$ cat src/rtl/div_arbiter.sv
// Two-requester front end for a single shared signed divider.
// Requests are granted round-robin on ties. A zero divisor is answered
// locally without touching the divider. A divider that stays busy for
// TIMEOUT cycles is abandoned and the response carries res_to instead.
module div_arbiter #(
    parameter int TIMEOUT = 64,
    parameter int DATA_W  = 32
) (
    input  logic                     clock,
    input  logic                     reset,
    input  logic                     req0,
    input  logic                     req1,
    input  logic signed [DATA_W-1:0] dividend0,
    input  logic signed [DATA_W-1:0] divisor0,
    input  logic signed [DATA_W-1:0] dividend1,
    input  logic signed [DATA_W-1:0] divisor1,
    output logic                     div_start,
    output logic signed [DATA_W-1:0] div_dividend,
    output logic signed [DATA_W-1:0] div_divisor,
    input  logic                     div_busy,
    input  logic signed [DATA_W-1:0] div_q,
    input  logic signed [DATA_W-1:0] div_r,
    output logic                     done,
    output logic                     done_id,
    output logic signed [DATA_W-1:0] res_q,
    output logic signed [DATA_W-1:0] res_r,
    output logic                     res_dz,
    output logic                     res_to,
    output logic                     busy
);

    localparam int CNT_W = $clog2(TIMEOUT + 1);

    typedef enum logic [1:0] {
        IDLE  = 2'd0,
        ISSUE = 2'd1,
        WAIT  = 2'd2,
        RESP  = 2'd3
    } state_t;

    state_t                    r_state;
    state_t                    w_state_nxt;
    logic                      r_grant;
    logic                      r_last_grant;
    logic [CNT_W-1:0]          r_cnt;

    logic                      w_grant;
    logic                      w_load;
    logic                      w_dz;
    logic                      w_cap;
    logic                      w_tout;
    logic                      w_clr_cnt;
    logic                      w_inc_cnt;
    logic signed [DATA_W-1:0]  w_sel_dividend;
    logic signed [DATA_W-1:0]  w_sel_divisor;

    // Round-robin pick: a lone requester wins outright; on a tie the
    // requester that did not win last time is served.
    function automatic logic pick_grant(input logic r0, input logic r1,
                                        input logic last);
        if (r0 && r1)
            return ~last;
        return r0 ? 1'b0 : 1'b1;
    endfunction

    // Operand mux driven by the requester being granted this cycle.
    always_comb begin
        w_grant        = pick_grant(req0, req1, r_last_grant);
        w_sel_dividend = w_grant ? dividend1 : dividend0;
        w_sel_divisor  = w_grant ? divisor1  : divisor0;
    end

    // State register; reset abandons any operation in flight.
    always_ff @(posedge clock or posedge reset) begin
        if (reset)
            r_state <= IDLE;
        else
            r_state <= w_state_nxt;
    end

    // Next-state decode, datapath strobes and state-derived outputs.
    always_comb begin
        w_state_nxt = r_state;
        w_load      = 1'b0;
        w_dz        = 1'b0;
        w_cap       = 1'b0;
        w_tout      = 1'b0;
        w_clr_cnt   = 1'b0;
        w_inc_cnt   = 1'b0;
        div_start   = 1'b0;
        done        = 1'b0;
        busy        = 1'b1;
        done_id     = r_grant;
        unique case (r_state)
            IDLE: begin
                busy = 1'b0;
                if (req0 || req1) begin
                    w_load = 1'b1;
                    if (w_sel_divisor == '0) begin
                        w_dz        = 1'b1;
                        w_state_nxt = RESP;
                    end else begin
                        w_state_nxt = ISSUE;
                    end
                end
            end
            ISSUE: begin
                div_start   = 1'b1;
                w_clr_cnt   = 1'b1;
                w_state_nxt = WAIT;
            end
            WAIT: begin
                if (!div_busy) begin
                    w_cap       = 1'b1;
                    w_state_nxt = RESP;
                end else if (r_cnt == CNT_W'(TIMEOUT - 1)) begin
                    // This is the TIMEOUT-th busy cycle: give up.
                    w_tout      = 1'b1;
                    w_state_nxt = RESP;
                end else begin
                    w_inc_cnt = 1'b1;
                end
            end
            RESP: begin
                done        = 1'b1;
                w_state_nxt = IDLE;
            end
            default: w_state_nxt = IDLE;
        endcase
    end

    // Grant bookkeeping and the busy-cycle counter.
    always_ff @(posedge clock or posedge reset) begin
        if (reset) begin
            r_grant      <= 1'b0;
            r_last_grant <= 1'b1;
            r_cnt        <= '0;
        end else begin
            if (w_load) begin
                r_grant      <= w_grant;
                r_last_grant <= w_grant;
            end
            if (w_clr_cnt)
                r_cnt <= '0;
            else if (w_inc_cnt)
                r_cnt <= r_cnt + CNT_W'(1);
        end
    end

    // Operands go to the divider only for a non-zero divisor.
    always_ff @(posedge clock or posedge reset) begin
        if (reset) begin
            div_dividend <= '0;
            div_divisor  <= '0;
        end else if (w_load && !w_dz) begin
            div_dividend <= w_sel_dividend;
            div_divisor  <= w_sel_divisor;
        end
    end

    // Result registers change only on the way into RESP and hold otherwise.
    always_ff @(posedge clock or posedge reset) begin
        if (reset) begin
            res_q  <= '0;
            res_r  <= '0;
            res_dz <= 1'b0;
            res_to <= 1'b0;
        end else if (w_load && w_dz) begin
            res_q  <= '1;
            res_r  <= w_sel_dividend;
            res_dz <= 1'b1;
            res_to <= 1'b0;
        end else if (w_cap) begin
            res_q  <= div_q;
            res_r  <= div_r;
            res_dz <= 1'b0;
            res_to <= 1'b0;
        end else if (w_tout) begin
            res_q  <= '0;
            res_r  <= '0;
            res_dz <= 1'b0;
            res_to <= 1'b1;
        end
    end

endmodule

$ cat config.mk
export PLATFORM = asap7
export DESIGN_NAME = div_arbiter
export DESIGN_NICKNAME = d
export VERILOG_FILES = /design/src/rtl/div_arbiter.sv
export SDC_FILE = /design/constraint.sdc
export NUM_CORES = 1
export LEC_CHECK = 0
export BUFFER_PORTS_ARGS = -buffer_cell BUFx2_ASAP7_75t_R
export CORE_UTILIZATION = 39
export CORNER = WC
export DETAILED_ROUTE_END_ITERATION = 10
export HOLD_SLACK_MARGIN = 12.0
export MAX_ROUTING_LAYER = M5
export PLACE_DENSITY = 0.77
export SYNTH_ARGS = -nofsm -noshare
export SYNTH_HDL_FRONTEND = slang
export SYNTH_SLANG_ARGS = --single-unit
$ cat constraint.sdc
# times in ps, capacitances in fF
create_clock -name clock -period 1965 [get_ports clock]
set_input_delay 98.25 -clock clock [delete_from_list [all_inputs] [get_ports clock]]
set_output_delay 98.25 -clock clock [all_outputs]
set_load 2 [all_outputs]
==> summary.md, run 1 <==
| Metric | Value |
|---|---|
| CTS root buf | `BUFx4` |
| Post-CTS Setup Bufs | `0` |
| Max-cap violations | `0` |
| Post-place setup slack | `around 1100 ps` |
| Setup ws final | `between 1000 and 1500 ps` |
| Final WL | `3142 µm` |
| Initial core utilization | `0.3958` |
| Final Max Slew Viols | `0` |
| Final Hold Viols | `0` |
| Share of layout cells above drive strength 1 | `0.3668` |
| Worst Reg-to-Reg Cells | `8` |
| Ys flop type | `DFFASRHQNx1` |
| CP Launch Point | `r_last_grant` |
| Slew HR | `0.09539` |
| I/O pin count | `331` |
| # resized after CTS | `0` |
| Count of final setup violators | `0` |
| Clock sink count | `141` |
| Class of the worst hold path | `in2reg` |
| Synth warn | `1` |
| PD cells | `2435 nW/µm²` |
| CTS tree | `done` |
| Period utilization | `0.3772` |
| Layout area overhead | `31.66%` |
| Num CTS Buffers | `17` |
| Crit-path max FO | `41` |
| DRT iter0 DRCs | `269` |
| Vias per inst | `6.922` |
| DP HPWL | `~2400 µm` |
| VDD IR max | `0.0007180 V` |
| IO Port Bufs | `330` |
| Hold Slack | `roughly 19 ps` |
| Most common cell in the netlist | `INVx1` |
| Fin Setup TNS | `0 ps` |
| Fin nets | `1491` |
| WL per Instance | `2.194 µm` |
| Most instantiated cells after synthesis | `INVx1 (172), DFFASRHQNx1 (141), NAND2x1 (81)` |
| CTS Hold Bufs | `6` |
| P_leak | `~1400 nW` |
| Synth Instances | `roughly 840` |
| Filler cells | `1534` |
| Clock latency on the worst-skew pair | `122 ps` |
| TritonRoute pass-1 iters | `4` |
| FF-to-FF End | `div_dividend[0]` |
| FF-to-FF Start | `r_last_grant` |
| Outcome | `complete, no violations` |
| Netlist Area Pre-Place | `115.3 µm²` |
| Total core area | `about 290 µm²` |
| Largest net degree at the start of global routing | `99` |
| Avg Cell Area, Syn | `0.1366 µm²` |
| Top cell type's share of synthesized area | `0.4638` |
| Antenna diode instance count | `0` |
| Final ANT Viol Nets | `0` |
| Overall die height | `19.19 µm` |
| DRC | `0` |
| Leading area contributor after synthesis | `DFFASRHQNx1` |
| Minimum clock period | `741.2 ps` |
| Clk_skew | `7.347 ps` |
| CP startpoint kind | `flop` |
| Max frequency | `between 1000 and 1500 MHz` |
| Longest Clk Path Bufs | `2` |
| Ranking of synthesized cells by area | `DFFASRHQNx1 (46%), AOI21x1 (6.8%), INVx1 (6.5%)` |
| Crit path DAT | `roughly 820 ps` |
| First-pass GRT wire length | `4810 µm` |
| Post-synthesis cell type count | `29` |
| Seq/Total Area, Yosys | `0.4638` |
| Clk slew on worst S/H paths | `~22 ps` |
| Crit path kind | `reg2reg` |
| Worst slew pin tran | `289.5 ps` |
| Die footprint | `368.3 µm²` |
| Worst path required time | `about 2000 ps` |
| Crit. End Element | `flop` |
| Routability cong. | `between 0.6 and 0.7` |
| Via total after detailed routing | `between 9k and 10k` |
| Horiz. Die Dim | `19.19 µm` |
| R2r setup slk | `1224 ps` |
| RSZ-0062 raised after global routing | `false` |
| Asr flop ratio synth | `1.000` |
| Row cnt | `63` |
| GRT Util Overall | `0.1333` |
| Vias in the first global route | `9169` |
| Capture point of the worst path | `div_dividend[0]` |
| Overflow after GRT | `0` |
| Htree depth | `4` |
| FF+latch count, synth | `about 140` |
flip-flops by register name (all words and copies together) (netlist names):
register,count
div_dividend,32
div_divisor,32
res_q,32
res_r,32
r_cnt,7
r_state,2
done_id,1
r_last_grant,1
res_dz,1
res_to,1
cell usage in the layout, fill, tap and decap left out, drive strengths merged:
cell type  Yosys  layout
OR4           17      17
AO22           2       2
INV          173     184
OR3            8       8
CKINVDC        0       1
XNOR2          1       1
AND2           7       7
OAI21          2       2
NAND3          1       1
NAND2         82      82
TIEHI          1     141
OR5            2       2
BUF           69     379
OA21          35      35
AO221         18      18
AO21          36      36
AOI21         67      67
AOI22         32      32
AO211          4       4
AND3          69      69
DFFASRHQN    141     141
NOR2           8       8
OR2            2       2
NOR3           1       1
AO32          33      33
OA211         33      33
critical path, stage by stage, from the launching register on:
cell and delay (ps):
DFFASRHQNx1 115, NAND2x1 32, BUFx2 117, AO211x2 77, AO22x1 44, OR3x1 43, NAND2x2 74, BUFx3 122
AOI21x1 37
final cells by class:
class                      count  area [µm²]  share of cell area
clock buffer                  19       3.514             0.02316
clock inverter                12       1.312            0.008647
inverter                     173       7.640             0.05035
multi-input combinational    460       48.89              0.3222
sequential                   141       53.45              0.3522
tap                          126       3.674             0.02421
tie                          141       6.167             0.04064
timing repair buffer         360       27.10              0.1786
metrics by stage:
stage | util | area, µm² | total power, mW | cells
after floorplan | - | 121.4 | 0.2575 | 984
after global placement | 0.4971 | 144.7 | 0.3090 | 1381
after CTS | 0.5151 | 150.0 | 0.3711 | 1418
after detailed placement | 0.4971 | 144.7 | 0.3114 | 1381
after global routing | 0.5212 | 151.7 | 0.3840 | 1432
final | 0.5212 | 151.7 | 0.3696 | 1432
power by group:
group / switching, mW / leakage (nW) / internal (mW)
clock network: 0.0281 / 89.6 / 0.0314
registers: 0.0202 / 346 / 0.114
logic: 0.0928 / 968 / 0.0813
per-layer routing:
| layer | wire length (µm) | global-route usage | part of all wire |
|---|---|---|---|
| M4 | 443 | 0.04559 | 0.14 |
| M6 | 0 | - | 0 |
| M3 | 1434 | 0.1951 | 0.46 |
| M2 | 1116 | 0.2321 | 0.36 |
| M7 | 0 | - | 0 |
| M5 | 148 | 0.03126 | 0.047 |
kinds of logic (layout without fill, tap and decap cells):
family	after synthesis	count (layout)	synth area share
AOI/OAI and AO/OA	262	262	0.2686
xor gates and xnor gates	1	1	0.001392
buffers and inverters	242	564	0.1120
DFF	141	141	0.4638
other	1	141	0.0003795
and+or+nand+nor	197	197	0.1540
how the worst min path moves through the flow:
stage | from | endpoint | slack (ps) | depth (start not counted)
CTS | div_q[10] | res_q[10] | 12 | 2
finish | div_q[7] | res_q[7] | 19 | 2
detailed placement | div_divisor[4] | div_divisor[4] | 83 | 1
floorplan | div_divisor[0] | div_divisor[0] | 80 | 1
global placement | div_divisor[11] | div_divisor[11] | 83 | 1
global route | div_q[7] | res_q[7] | 13 | 2
No activity file was read; power rests on OpenSTA's default activity.
==> run 2, diff against run 1 <==
Clock period 1965 ps to 760 ps, I/O delays scaled along.
==> summary.md, run 2 (same netlist as run 1, synthesis figures left out) <==
| Metric | Value |
|---|---|
| Crit path kind | `reg2reg (unchanged)` |
| Clk_skew | `8.338 ps (was 7.347 ps)` |
| Hold Crit Depth | `4 (was 2)` |
| Total core area | `291.2 µm² (unchanged)` |
| Comb pwr share | `0.524 (was 0.474)` |
| Htree depth | `4 (unchanged)` |
| CTS tree | `done (unchanged)` |
| DRT iter0 DRCs | `343 (was 269)` |
| Critical path's largest stage delay | `114 ps (was 122 ps)` |
| Commonest non-fill, non-tap cells in the layout | `BUFx2 (732), INVx1 (170), DFFASRHQNx1 (141), TIEHIx1 (141), NAND2x1 (81) (was BUFx2 (355), INVx1 (170), DFFASRHQNx1 (141), TIEHIx1 (141), NAND2x1 (81))` |
| Overall die height | `19.19 µm (unchanged)` |
| Final Max Slew Viols | `0 (unchanged)` |
| Antenna diode instance count | `0 (unchanged)` |
| Slew HR | `0.1734 (was 0.09539)` |
| First-pass GRT wire length | `5421 µm (was 4810 µm)` |
| Fin nets | `1871 (was 1491)` |
| Overflow after GRT | `0 (unchanged)` |
| Final ANT Viol Nets | `0 (unchanged)` |
| WL per Instance | `2.083 µm (was 2.194 µm)` |
| Die footprint | `368.3 µm² (unchanged)` |
| Row cnt | `63 (unchanged)` |
| Via total after detailed routing | `11.83k (was 9912)` |
| FF-to-FF Start | `r_last_grant (unchanged)` |
| Filler cells | `1363 (was 1534)` |
| Largest net degree at the start of global routing | `85 (was 99)` |
| R2r setup slk | `165 ps (was 1224 ps)` |
| Worst slew pin tran | `264.5 ps (was 289.5 ps)` |
| Layout area overhead | `55.69% (was 31.66%)` |
| Crit-path max FO | `42 (was 41)` |
| Crit path DAT | `683 ps (was 822 ps)` |
| Worst path required time | `847 ps (was 2046 ps)` |
| RSZ-0062 raised after global routing | `false (unchanged)` |
| CP delay by family, top | `simple AND/OR/NAND/NOR gates (was buffers and inverters)` |
| Period utilization | `0.7831 (was 0.3772)` |
| Clk slew on worst S/H paths | `24 ps (was 22 ps)` |
| Share of layout cells above drive strength 1 | `0.5095 (was 0.3668)` |
| DRC | `0 (unchanged)` |
| Power share of the clock group | `0.147 (was 0.161)` |
| Routability cong. | `0.6390 (was 0.6328)` |
| Minimum clock period | `595.1 ps (was 741.2 ps)` |
| Max-cap violations | `0 (unchanged)` |
| IO Port Bufs | `330 (unchanged)` |
| WHS Endpoint | `r_state[1] (was res_q[7])` |
| Sequential fraction of design power | `0.329 (was 0.365)` |
| Most common cell after layout, fill and taps aside | `BUFx2 (unchanged)` |
| P_leak | `1776 nW (was 1404 nW)` |
| Horiz. Die Dim | `19.19 µm (unchanged)` |
| Fin Setup TNS | `0 ps (unchanged)` |
| Num CTS Buffers | `17 (unchanged)` |
| Class of the worst hold path | `in2reg (unchanged)` |
| Worst path cell trace | `NAND2x1 -> AND2x2 -> BUFx6f -> NAND2x1 -> OA211x2 -> BUFx2 -> AOI22x1 -> BUFx2 (was NAND2x1 -> BUFx2 -> AO211x2 -> AO22x1 -> OR3x1 -> NAND2x2 -> BUFx3 -> AOI21x1)` |
| Total area of sequential cells | `53.45 µm² (unchanged)` |
| Hold Path Origin | `req0 (was div_q[7])` |
| Final WL | `3775 µm (was 3142 µm)` |
| Count of final setup violators | `0 (unchanged)` |
| FF-to-FF End | `div_divisor[24] (was div_dividend[0])` |
| Worst Reg-to-Reg Cells | `8 (unchanged)` |
| I/O pin count | `331 (unchanged)` |
| CTS root buf | `BUFx4 (unchanged)` |
| Crit. End Element | `flop (unchanged)` |
| GRT Util Overall | `0.1507 (was 0.1333)` |
| Final Hold Viols | `0 (unchanged)` |
| TritonRoute pass-1 iters | `4 (unchanged)` |
| Max frequency | `1680 MHz (was 1349 MHz)` |
| Sw Pwr | `0.3986 mW (was 0.1411 mW)` |
| Crit path buffers/inverters | `3 (was 2)` |
| Switch share | `0.3757 (was 0.3817)` |
| Initial core utilization | `0.3958 (unchanged)` |
| P_int | `0.6606 mW (was 0.2271 mW)` |
| PD cells | `5913 nW/µm² (was 2435 nW/µm²)` |
| Critical Path Slowest Stage Cell | `DFFASRHQNx1 (was BUFx3)` |
| CP Launch Point | `r_last_grant (unchanged)` |
| Area of the multi-input gates | `48.89 µm² (unchanged)` |
| Clock sink count | `141 (unchanged)` |
| CP startpoint kind | `flop (unchanged)` |
| Hold Slack | `19.49 ps (was 19.09 ps)` |
| Vias per inst | `6.531 (was 6.922)` |
| Longest Clk Path Bufs | `2 (unchanged)` |
| Vias in the first global route | `10.49k (was 9169)` |
| VDD IR max | `0.002433 V (was 0.0007180 V)` |
| Outcome | `complete, no violations (unchanged)` |
| Clock latency on the worst-skew pair | `123 ps (was 122 ps)` |
| DP HPWL | `2421 µm (was 2381 µm)` |
## run 2: changes by cell type in the layout (fill, tap and decap cells not counted), sizes merged
cell / previous run / this run
INV: 184 / 183
BUF: 379 / 759
CKINVDC: 1 / 2
## run 2: cell type report
cell class | instances | share of cell area
multi-input combinational | 460 | 0.2724
sequential | 141 | 0.2979
timing repair buffer | 740 | 0.3036
clock inverter | 12 | 0.008288
clock buffer | 19 | 0.02015
tap | 126 | 0.02048
inverter | 173 | 0.04274
tie | 141 | 0.03437
## run 2: through the flow
stage	instance area, µm²	worst slack [ps]	power (mW)	util	cells
final	179.4	164.9	1.061	0.6162	1812
after global routing	179.4	149.1	1.098	0.6162	1812
after CTS	171.3	186.1	1.027	0.5882	1700
after detailed placement	145.2	199.2	0.8038	0.4988	1383
after global placement	145.2	204.1	0.7975	0.4988	1383
after floorplan	121.4	261.5	0.6633	-	984
## run 2: power groups by stage
stage	Clock [mW]	Sequential, mW	Combinational, mW
global placement	0	0.349	0.448
finish	0.156	0.349	0.556
CTS	0.157	0.348	0.522
floorplan	0	0.343	0.321
global route	0.164	0.354	0.581
detailed placement	0	0.351	0.453
## run 2: tightest hold or removal path: stages
cell	delay (ps)
BUFx2	33
INVx1	39
AO21x1	38
AOI21x1	14
## run 2: how the worst max path moves through the flow
| stage | end | slack, ps | cells past startpoint |
|---|---|---|---|
| finish | div_divisor[24] | 165 | 8 |
| global route | div_divisor[24] | 149 | 8 |
| CTS | div_divisor[2] | 186 | 8 |
| detailed placement | div_dividend[14] | 199 | 6 |
| global placement | div_dividend[11] | 204 | 6 |
| floorplan | div_dividend[10] | 262 | 9 |
## run 2: routing by layer
layer  track usage  wire length [µm]
M7               -                 0
M6               -                 0
M5         0.03506               174
M4         0.05040               526
M3          0.2408              1925
M2          0.2388              1148
## run 2: timing repair
item / in CTS / in global routing
setup buffers: 0 / 0
setup endpoints to repair: 0 / 0
hold buffers: 286 / 112
endpoints found under the hold margin: 193 / 56
